## src/rtl/reservation_station_if.sv

```systemverilog
// Dispatch, wakeup and issue bundle for the reservation station.
// The master side is rename / writeback / functional unit; the slave side is the station.
interface reservation_station_if #(
    parameter int PREG_W = 6,
    parameter int OP_W   = 7
);
    logic              disp_valid;
    logic              disp_ready;
    logic [OP_W-1:0]   disp_opcode;
    logic [PREG_W-1:0] disp_ps1;
    logic [PREG_W-1:0] disp_ps2;
    logic [PREG_W-1:0] disp_pd;
    logic [31:0]       disp_instr;
    logic              disp_rdy1;
    logic              disp_rdy2;

    logic              wb_valid;
    logic [PREG_W-1:0] wb_tag;

    logic              issue_valid;
    logic              issue_ready;
    logic [OP_W-1:0]   issue_opcode;
    logic [PREG_W-1:0] issue_ps1;
    logic [PREG_W-1:0] issue_ps2;
    logic [PREG_W-1:0] issue_pd;
    logic [31:0]       issue_instr;

    modport master (
        output disp_valid, disp_opcode, disp_ps1, disp_ps2, disp_pd, disp_instr,
               disp_rdy1, disp_rdy2, wb_valid, wb_tag, issue_ready,
        input  disp_ready, issue_valid, issue_opcode, issue_ps1, issue_ps2,
               issue_pd, issue_instr
    );

    modport slave (
        input  disp_valid, disp_opcode, disp_ps1, disp_ps2, disp_pd, disp_instr,
               disp_rdy1, disp_rdy2, wb_valid, wb_tag, issue_ready,
        output disp_ready, issue_valid, issue_opcode, issue_ps1, issue_ps2,
               issue_pd, issue_instr
    );
endinterface

```

## src/rtl/reservation_station.sv

```systemverilog
// Shared reservation station: age-ordered compacting queue, tag-broadcast wakeup, oldest-ready issue.
// Optional RS_FLUSH_EN adds a flush input that empties the station.
module reservation_station #(
    parameter int DEPTH  = 8,
    parameter int PREG_W = 6,
    parameter int OP_W   = 7
) (
    input  logic                         clk,
    input  logic                         rst,
`ifdef RS_FLUSH_EN
    input  logic                         flush,
`endif
    reservation_station_if.slave         bus,
    output logic [$clog2(DEPTH+1)-1:0]   occupancy
);
    localparam int CNT_W = $clog2(DEPTH + 1);
    localparam int IDX_W = $clog2(DEPTH);
    localparam logic [CNT_W-1:0] DEPTH_C = CNT_W'(DEPTH);

    typedef struct packed {
        logic [OP_W-1:0]   opcode;
        logic [PREG_W-1:0] ps1;
        logic [PREG_W-1:0] ps2;
        logic [PREG_W-1:0] pd;
        logic [31:0]       instr;
        logic              rdy1;
        logic              rdy2;
    } entry_t;

    entry_t           ent     [DEPTH];
    entry_t           woken   [DEPTH];
    entry_t           ent_nxt [DEPTH];
    entry_t           new_ent;
    logic [CNT_W-1:0] count;
    logic [CNT_W-1:0] count_nxt;
    logic [CNT_W-1:0] tail;
    logic [IDX_W-1:0] sel_idx;
    logic             sel_found;
    logic             issue_fire;
    logic             disp_fire;

    // Selection looks only at registered state, so wb_*/disp_* never reach issue_*.
    // NOTE: every always_comb output gets a default first so no path can infer a latch.
    always_comb begin
        sel_found = 1'b0;
        sel_idx   = '0;
        for (int i = 0; i < DEPTH; i++) begin
            if (!sel_found && (CNT_W'(i) < count) && ent[i].rdy1 && ent[i].rdy2) begin
                sel_found = 1'b1;
                sel_idx   = IDX_W'(i);
            end
        end
    end

    assign bus.issue_valid  = sel_found;
    assign bus.issue_opcode = ent[sel_idx].opcode;
    assign bus.issue_ps1    = ent[sel_idx].ps1;
    assign bus.issue_ps2    = ent[sel_idx].ps2;
    assign bus.issue_pd     = ent[sel_idx].pd;
    assign bus.issue_instr  = ent[sel_idx].instr;

    // Credit comes from registered count only; a same-cycle issue does not reopen it.
    assign bus.disp_ready = (count < DEPTH_C);
    assign occupancy      = count;

    assign issue_fire = sel_found & bus.issue_ready;
    assign disp_fire  = bus.disp_valid & bus.disp_ready;

    // Incoming entry captures a wakeup broadcast on its own dispatch edge; p0 is always ready.
    always_comb begin
        new_ent        = '0;
        new_ent.opcode = bus.disp_opcode;
        new_ent.ps1    = bus.disp_ps1;
        new_ent.ps2    = bus.disp_ps2;
        new_ent.pd     = bus.disp_pd;
        new_ent.instr  = bus.disp_instr;
        new_ent.rdy1   = bus.disp_rdy1 | (bus.disp_ps1 == '0)
                       | (bus.wb_valid & (bus.wb_tag == bus.disp_ps1));
        new_ent.rdy2   = bus.disp_rdy2 | (bus.disp_ps2 == '0)
                       | (bus.wb_valid & (bus.wb_tag == bus.disp_ps2));
    end

    // Wakeup, then compaction over the issued slot, then append at the new tail.
    always_comb begin
        woken = ent;
        if (bus.wb_valid) begin
            for (int i = 0; i < DEPTH; i++) begin
                if (CNT_W'(i) < count) begin
                    if (ent[i].ps1 == bus.wb_tag) woken[i].rdy1 = 1'b1;
                    if (ent[i].ps2 == bus.wb_tag) woken[i].rdy2 = 1'b1;
                end
            end
        end

        ent_nxt = woken;
        if (issue_fire) begin
            for (int i = 0; i < DEPTH - 1; i++) begin
                if (IDX_W'(i) >= sel_idx) ent_nxt[i] = woken[i+1];
            end
        end

        tail = count - CNT_W'(issue_fire);
        if (disp_fire) ent_nxt[tail[IDX_W-1:0]] = new_ent;

        count_nxt = count + CNT_W'(disp_fire) - CNT_W'(issue_fire);
    end

    // NOTE: only control state (count, ready bits) is reset; payload fields are qualified
    // by count, so leaving them unreset keeps the storage array free of reset fan-out.
    // NOTE: sequential state uses non-blocking assignments so every register samples
    // the pre-edge values regardless of statement order.
    always_ff @(posedge clk) begin
        if (rst) begin
            count <= '0;
            for (int i = 0; i < DEPTH; i++) begin
                ent[i].rdy1 <= 1'b0;
                ent[i].rdy2 <= 1'b0;
            end
`ifdef RS_FLUSH_EN
        end else if (flush) begin
            count <= '0;
            for (int i = 0; i < DEPTH; i++) begin
                ent[i].rdy1 <= 1'b0;
                ent[i].rdy2 <= 1'b0;
            end
`endif
        end else begin
            count <= count_nxt;
            ent   <= ent_nxt;
        end
    end

`ifndef SYNTHESIS
    count_bounded: assert property (@(posedge clk) disable iff (rst) count <= DEPTH_C);
`endif

endmodule

```

## src/flat_wrapper.sv

```systemverilog
// flat-port wrapper written by rule: the top's interface ports become plain ports
module reservation_station_flat 
#(
    parameter int DEPTH  = 8,
    parameter int PREG_W = 6,
    parameter int OP_W   = 7
)
  (clk, rst, occupancy, bus_disp_valid, bus_disp_opcode, bus_disp_ps1, bus_disp_ps2, bus_disp_pd, bus_disp_instr, bus_disp_rdy1, bus_disp_rdy2, bus_wb_valid, bus_wb_tag, bus_issue_ready, bus_disp_ready, bus_issue_valid, bus_issue_opcode, bus_issue_ps1, bus_issue_ps2, bus_issue_pd, bus_issue_instr);
  reservation_station_if #(.PREG_W(PREG_W), .OP_W(OP_W)) bus_i ();
  input  logic clk;
  input  logic rst;
  output logic [$clog2(DEPTH+1)-1:0] occupancy;
  input wire logic [$bits(bus_i.disp_valid)-1:0] bus_disp_valid;
  input wire logic [$bits(bus_i.disp_opcode)-1:0] bus_disp_opcode;
  input wire logic [$bits(bus_i.disp_ps1)-1:0] bus_disp_ps1;
  input wire logic [$bits(bus_i.disp_ps2)-1:0] bus_disp_ps2;
  input wire logic [$bits(bus_i.disp_pd)-1:0] bus_disp_pd;
  input wire logic [$bits(bus_i.disp_instr)-1:0] bus_disp_instr;
  input wire logic [$bits(bus_i.disp_rdy1)-1:0] bus_disp_rdy1;
  input wire logic [$bits(bus_i.disp_rdy2)-1:0] bus_disp_rdy2;
  input wire logic [$bits(bus_i.wb_valid)-1:0] bus_wb_valid;
  input wire logic [$bits(bus_i.wb_tag)-1:0] bus_wb_tag;
  input wire logic [$bits(bus_i.issue_ready)-1:0] bus_issue_ready;
  output wire logic [$bits(bus_i.disp_ready)-1:0] bus_disp_ready;
  output wire logic [$bits(bus_i.issue_valid)-1:0] bus_issue_valid;
  output wire logic [$bits(bus_i.issue_opcode)-1:0] bus_issue_opcode;
  output wire logic [$bits(bus_i.issue_ps1)-1:0] bus_issue_ps1;
  output wire logic [$bits(bus_i.issue_ps2)-1:0] bus_issue_ps2;
  output wire logic [$bits(bus_i.issue_pd)-1:0] bus_issue_pd;
  output wire logic [$bits(bus_i.issue_instr)-1:0] bus_issue_instr;
  assign bus_i.disp_valid = bus_disp_valid;
  assign bus_i.disp_opcode = bus_disp_opcode;
  assign bus_i.disp_ps1 = bus_disp_ps1;
  assign bus_i.disp_ps2 = bus_disp_ps2;
  assign bus_i.disp_pd = bus_disp_pd;
  assign bus_i.disp_instr = bus_disp_instr;
  assign bus_i.disp_rdy1 = bus_disp_rdy1;
  assign bus_i.disp_rdy2 = bus_disp_rdy2;
  assign bus_i.wb_valid = bus_wb_valid;
  assign bus_i.wb_tag = bus_wb_tag;
  assign bus_i.issue_ready = bus_issue_ready;
  assign bus_disp_ready = bus_i.disp_ready;
  assign bus_issue_valid = bus_i.issue_valid;
  assign bus_issue_opcode = bus_i.issue_opcode;
  assign bus_issue_ps1 = bus_i.issue_ps1;
  assign bus_issue_ps2 = bus_i.issue_ps2;
  assign bus_issue_pd = bus_i.issue_pd;
  assign bus_issue_instr = bus_i.issue_instr;
  reservation_station #(.DEPTH(DEPTH), .PREG_W(PREG_W), .OP_W(OP_W)) u_core (.clk(clk), .rst(rst), .bus(bus_i), .occupancy(occupancy));
endmodule
```

## config.mk

```make
export PLATFORM = ihp-sg13g2
export DESIGN_NAME = reservation_station_flat
export DESIGN_NICKNAME = d
export VERILOG_FILES = /design/src/rtl/reservation_station_if.sv /design/src/rtl/reservation_station.sv /design/src/flat_wrapper.sv
export SDC_FILE = /design/constraint.sdc
export NUM_CORES = 2
export LEC_CHECK = 0
export ABC_AREA = 1
export BUFFER_PORTS_ARGS = -buffer_cell sg13g2_buf_2
export CAP_MARGIN = 10
export CORE_UTILIZATION = 45
export DETAILED_ROUTE_END_ITERATION = 6
export GPL_ROUTABILITY_DRIVEN = 0
export PLACE_DENSITY_LB_ADDON = 0.2
export SETUP_SLACK_MARGIN = 0.5
export SYNTH_ARGS = -nofsm -noshare
export SYNTH_HDL_FRONTEND = slang
export SYNTH_SLANG_ARGS = --single-unit
export TNS_END_PERCENT = 1
```

## constraint.sdc

```tcl
create_clock -name clk -period 4.5 [get_ports clk]
set_clock_uncertainty 0.1 [all_clocks]
set_input_delay 0.9 -clock clk [delete_from_list [all_inputs] [get_ports clk]]
set_output_delay 0.9 -clock clk [all_outputs]
set_load 0.005 [all_outputs]
```

# After elaboration in Yosys (flattened, before gate mapping)
# Index checks and enable logic that the tools add are counted.
# word_totals
register_bits	476
input_bits	70
out_inout_bits	63
# op_classes
add_sub_neg	3
n_lt_le_gt_ge	19
eq_ne	18
muxes	62
n_bitwise	11
n_reduce_logical	34
# op_table
op	count
two-way mux 59 bit	10
bitwise mux 472 bit	1
two-way mux 472 bit	1
two-way mux 413 bit	1
binary-select mux 59 bit (select 3 bit)	1
demux 59 bit (select 3 bit)	1
equality test 6 bit	18
two-way mux 2 bit	18
two-way mux 1 bit	25
logical AND 1 bit	24
less-than comparator 3 x 4 -> 1 bit, first input constant	4
logical NOT 6 bit	2
two-way mux 3 bit	4
greater-or-equal comparator 3 bit, first input constant	3
greater-or-equal comparator 4 bit, second input constant	2
less-than comparator 1 x 4 -> 1 bit, first input constant	2
less-than comparator 2 x 4 -> 1 bit, first input constant	2
inverter 3 -> 4 bit	2
logical NOT 1 bit	7
greater-or-equal comparator 1 x 3 -> 1 bit, first input constant	2
greater-or-equal comparator 2 x 3 -> 1 bit, first input constant	2
adder 4 x 1 -> 4 bit	1
AND 1 bit	4
less-than comparator 4 x 1 -> 1 bit, second input constant	1
other kinds (6)	9

# Depth between registers and ports, before layout
# logic_depth
ltp_word	48
ltp_mapped	22
depth_no_buf	16

# Worst setup path before layout
# No wires, ideal clock.
# synth_path
kind	register to output
from	register u_core.count[2], in the netlist u_core.occupancy[2]
to	output bus_issue_ps1[3]
arrival_ns	1.538
required_ns	3.500
setup_slack_ns	1.962
stages_incl_launch_ff	21
path_cell_list	dfrbpq_1 buf_8 nor2_2 nand2_2 nand2_2 nand2_2 nor2_2 nand2b_2 nor2b_2 nand2_1 inv_2 nand2_1 or2_1 buf_4 nand2_1 buf_2 buf_8 buf_8 a21oi_1 o21ai_1 nand2_1
# synth_between
elab_chain_cells	43
elab_cells_between_ends	56
cone_classes	8 x order compare; 17 x mux; 1 x bitwise; 30 x reduce/logical
# synth_rtl
element	line	text
start: declaration	reservation_station.sv:34	logic [CNT_W-1:0] count;
start signal: assignment	reservation_station.sv:128	count <= count_nxt;
less-than comparator 1 x 4 -> 1 bit	reservation_station.sv:48	if (!sel_found && (CNT_W'(i) < count) && ent[i].rdy1 && ent[i].rdy2) begin
logical AND 1 bit (2 in series)	reservation_station.sv:48	
two-way mux 1 bit	reservation_station.sv:48	
logical NOT 1 bit	reservation_station.sv:48	
logical AND 1 bit (3 in series)	reservation_station.sv:48	
two-way mux 1 bit	reservation_station.sv:48	
logical NOT 1 bit	reservation_station.sv:48	
logical AND 1 bit (3 in series)	reservation_station.sv:48	
[... 17 more ...]	--	
logical AND 1 bit (3 in series)	reservation_station.sv:48	
two-way mux 1 bit	reservation_station.sv:48	
logical NOT 1 bit	reservation_station.sv:48	
logical AND 1 bit (3 in series)	reservation_station.sv:48	
two-way mux 3 bit (*)	reservation_station.sv:48	
inverter 3 -> 4 bit (not written as such) (*)	reservation_station.sv:57	assign bus.issue_ps1 = ent[sel_idx].ps1;
binary-select mux 59 bit (select 3 bit) (*)	reservation_station.sv:57	
two-way mux 59 bit (*) (2 in series)	--	
end: declaration	flat_wrapper.sv:27	output wire logic [$bits(bus_i.issue_ps1)-1:0] bus_issue_ps1;
# Mark *: on every way between the ends. The rest lies on a longest branch, timed or not. The select of a mux whose other input is x is not followed.

# Worst setup path after layout
# layout_path
from	register u_core.count[2], in the netlist u_core.occupancy[2]
to	output bus_issue_instr[24]
# layout_between
elab_chain_cells	43
elab_cells_between_ends	56
cone_classes	8 x order compare; 17 x mux; 1 x bitwise; 30 x reduce/logical
# layout_rtl
element	line	text
less-than comparator 1 x 4 -> 1 bit	reservation_station.sv:48	
logical AND 1 bit (2 in series)	reservation_station.sv:48	
two-way mux 1 bit	reservation_station.sv:48	
logical NOT 1 bit	reservation_station.sv:48	
logical AND 1 bit (3 in series)	reservation_station.sv:48	
two-way mux 1 bit	reservation_station.sv:48	
logical NOT 1 bit	reservation_station.sv:48	
logical AND 1 bit (3 in series)	reservation_station.sv:48	
[... 20 more ...]	--	
two-way mux 1 bit	reservation_station.sv:48	
logical NOT 1 bit	reservation_station.sv:48	
logical AND 1 bit (3 in series)	reservation_station.sv:48	
two-way mux 3 bit (*)	reservation_station.sv:48	
inverter 3 -> 4 bit (not written as such) (*)	reservation_station.sv:60	assign bus.issue_instr = ent[sel_idx].instr;
binary-select mux 59 bit (select 3 bit) (*)	reservation_station.sv:60	
two-way mux 59 bit (not written as such) (*)	reservation_station.sv:60	
two-way mux 59 bit (*)	--	
end: declaration	flat_wrapper.sv:30	output wire logic [$bits(bus_i.issue_instr)-1:0] bus_issue_instr;
# Marked as above.

==> results_dict.tcl <==
set metrics [dict create \
    antenna_found_initial 0 \
    grt-ovfl-total 0 \
    fanout_violations 1 \
    fmax_ghz 0.268 \
    postCtsSetupBuffers 0 \
    dp_hpwl_um 139000 \
    comb_power_share_pct 10.2 \
    cts_buffers 77 \
    yosysTopAreaCell "dfrbpq_1" \
    grt.total_usage_pct 12.9 \
    critPathKind "flip-flop to primary output" \
    ys_ff_latch 476 \
    ctsHoldBuffers 0 \
    yosysUniqueCellTypes 35 \
    startpoint_type "flip-flop" \
    p_leak_nw 4590 \
    synth_comb_area_leader "simple AND/OR/NAND/NOR gates" \
    critical_path_required_ns 3.50 \
    cts_tree "built" \
    drive_gt1_share_pct 6.54 \
    netlist_area_um2 64300 \
    nets 6157 \
    slew_violations 0 \
    synth_common_cells "nand2_1, nand3_1, dfrbpq_1" \
    internal_power_mw 9.11 \
    rr_startpoint "u_core.occupancy[2]$_SDFF_PP0_" \
    clock_path_buffers 3 \
    finalPower_mw 11.4 \
    hold_viol_final 0 \
    pwr-share-clk_pct 35.3 \
    ant_nets 0 \
    grt_max_degree 17 \
    synthSimpleGateAreaFrac_pct 42.6 \
    fp.dieW_um 413 \
    synth_top_area_share_pct 36.3 \
    ioPinCount 133 \
    yosys_most_used_dff "dfrbpq_1" \
    synth.avg_cell_area_um2 12.1 \
    portBuffers 132 \
    synth_mux_area_share_pct 1.19 \
    yosysWarningCount 1 \
    status "complete, but fails checks" \
    startpoint "u_core.occupancy[2]$_SDFF_PP0_" \
    p_sw_mw 2.33 \
    tap_cells 0 \
    root_buffer "buf_16" \
    worstMarginPinSlew_ns 1.21 \
    floorplan.initialDensity_pct 45.5 \
    violations "fanout limit" \
    dieHeight_um 413 \
    maxSlewHeadroom_pct 51.9 \
    die_area_um2 171000 \
    multiInputGateArea_um2 33100 \
    cts_sinks 476 \
    crit_fanout 8 \
    finalSetupViolCount 0 \
    min_from "u_core.ent[313]$_DFFE_PN_" \
    finalSetupTns_ns 0 \
    drt_wl_total_um 174000 \
    diodes 0 \
    cts-resized-gates 0 \
    area_growth_pct 9.83 \
    critPathArrivalTime_ns 2.73 \
    area.sequential_um2 23300 \
    cp-end-kind "primary output" \
    core_area_um2 141000 \
    syn_inst 5330 \
    fillers 8928 \
    min_path_type "flip-flop to flip-flop" \
    grt_first_pass_wirelength_um 254000 \
    p_seq_share_pct 54.5 \
    synth_most_common_cell "nand2_1" \
    avgRoutedWirePerCell_um 28.5 \
    synth_xor_area_share_pct 0.993 \
    drcViolationCount 0 \
    fin_crit_sh_pct 82.9 \
    num_vias 35100 \
    synth_area_leaders "dfrbpq_1, nand2_1, nand3_1" \
    layout_min_cycle_time_ns 3.73 \
    cap_violations 0 \
    rows 99 \
    grt_pass1_vias 33600 \
    drt_iter0_drc 2305 \
    p_sw_share_pct 20.4 \
    cts.clk_slew.worst_paths_ns 0.03 \
    routed_via_density 5.77 \
    first_pass_iters 5 \
    irDropWorstVdd_v 0.00879 \
    synth_compound_area_share_pct 6.67 \
    clk_latency_ns 0.35 \
    htreeDepth 4 \
    seq_area_frac_synth_pct 36.3 \
    powerDensity_nw_per_um2 162 \
    rsz0062_at_grt "true" \
]
-- final cells by class --
type | count | share of cell area (%)
multi-input combinational | 4061 | 46.9
sequential | 476 | 33.0
timing repair buffer | 701 | 7.72
clock buffer | 81 | 5.20
tie | 476 | 4.89
inverter | 294 | 2.28
clock inverter | 1 | 0.0154
-- worst max-delay path: stages, from the launching register on --
cell      delay (ns)
dfrbpq_1        0.27
nor2_2          0.10
nand2_2         0.12
nand2_1         0.09
nand2_2         0.10
nor2_2          0.09
nand2b_2        0.08
nor2b_2         0.09
nand2_1         0.08
inv_2           0.05
nand2_1         0.06
nand2_1         0.06
buf_2           0.14
buf_1           0.19
buf_1           0.21
buf_2           0.17
buf_1           0.18
a21oi_1         0.06
o21ai_1         0.05
nand2_1         0.08
buf_2           0.09
-- path summary, 6_finish.rpt --
path	endpoint	slack, ns	cells past startpoint
setup reg to reg	u_core.ent[288]$_DFFE_PN_	1.15	17
setup / recovery	bus_issue_instr[24]	0.77	20
hold reg to reg	u_core.ent[313]$_DFFE_PN_	0.19	2
hold / removal	u_core.ent[313]$_DFFE_PN_	0.19	2
-- layout by cell type, fill, tap and decap left out --
cell and count:
o21ai_1 140, a21o_1 1, nor3_2 1, nor2b_1 169, buf_1 536, or2_1 1
and4_1 2, inv_1 288, buf_16 81, nor2_2 10, buf_2 156, xor2_1 27
inv_4 1, nand4_1 13, nor4_1 8, dfrbpq_1 476, nand3_1 499, inv_2 6
xnor2_1 17, buf_4 7, nor2_1 450, nand2_1 2206, a22oi_1 38, nand2_2 120
a221oi_1 3, nor3_1 21, nand2b_2 2, a21oi_2 11, mux2_1 42, nor2b_2 1
and3_1 1, and2_1 6, nand2b_1 8, a21oi_1 264, tiehi 476, buf_8 2
-- per-layer routing --
metal	up-vias	routed length [µm]	track usage, %	share of wire, %
Metal1	18000	-	-	-
Metal4	38	9020	0.447	5.2
Metal2	15900	81400	29.5	47
Metal5	-	594	0.117	0.34
Metal3	1232	82700	22.3	48
-- per-stage QoR --
stage	hold WS, ns	cell area [µm²]	cells	utilization (%)	setup WS [ns]
4_1_cts	0.191	70600	6090	50.0	0.635
2_1_floorplan	0.168	67700	5805	-	1.96
3_5_place_dp	0.183	66900	6008	47.4	1.08
3_3_place_gp	0.181	66900	6008	47.4	1.10
5_1_grt	0.204	70600	6090	50.0	0.482
6_report	0.192	70600	6090	50.0	0.769
-- state kept, by name, indices dropped and copies added, names as in the netlist --
name,cells
u_core.occupancy,4
u_core.ent,472
-- power groups by stage --
stage / Clock (mW) / Sequential (mW) / Combinational (mW)
2_1_floorplan: 0 / 6.21 / 0.823
3_3_place_gp: 0 / 6.27 / 1.15
3_5_place_dp: 0 / 6.28 / 1.15
4_1_cts: 4.05 / 6.23 / 1.16
5_1_grt: 4.23 / 6.26 / 1.30
6_report: 4.04 / 6.24 / 1.17
-- logic make-up after synthesis --
| group | count (synthesis) |
|---|---|
| multiplexers | 42 |
| AO/OA/AOI/OAI | 457 |
| buffers and inverters | 792 |
| XOR/XNOR | 44 |
| flip-flops | 476 |
| AND/OR/NAND/NOR | 3518 |
| other | 1 |
(Power assumes the default switching activity.)
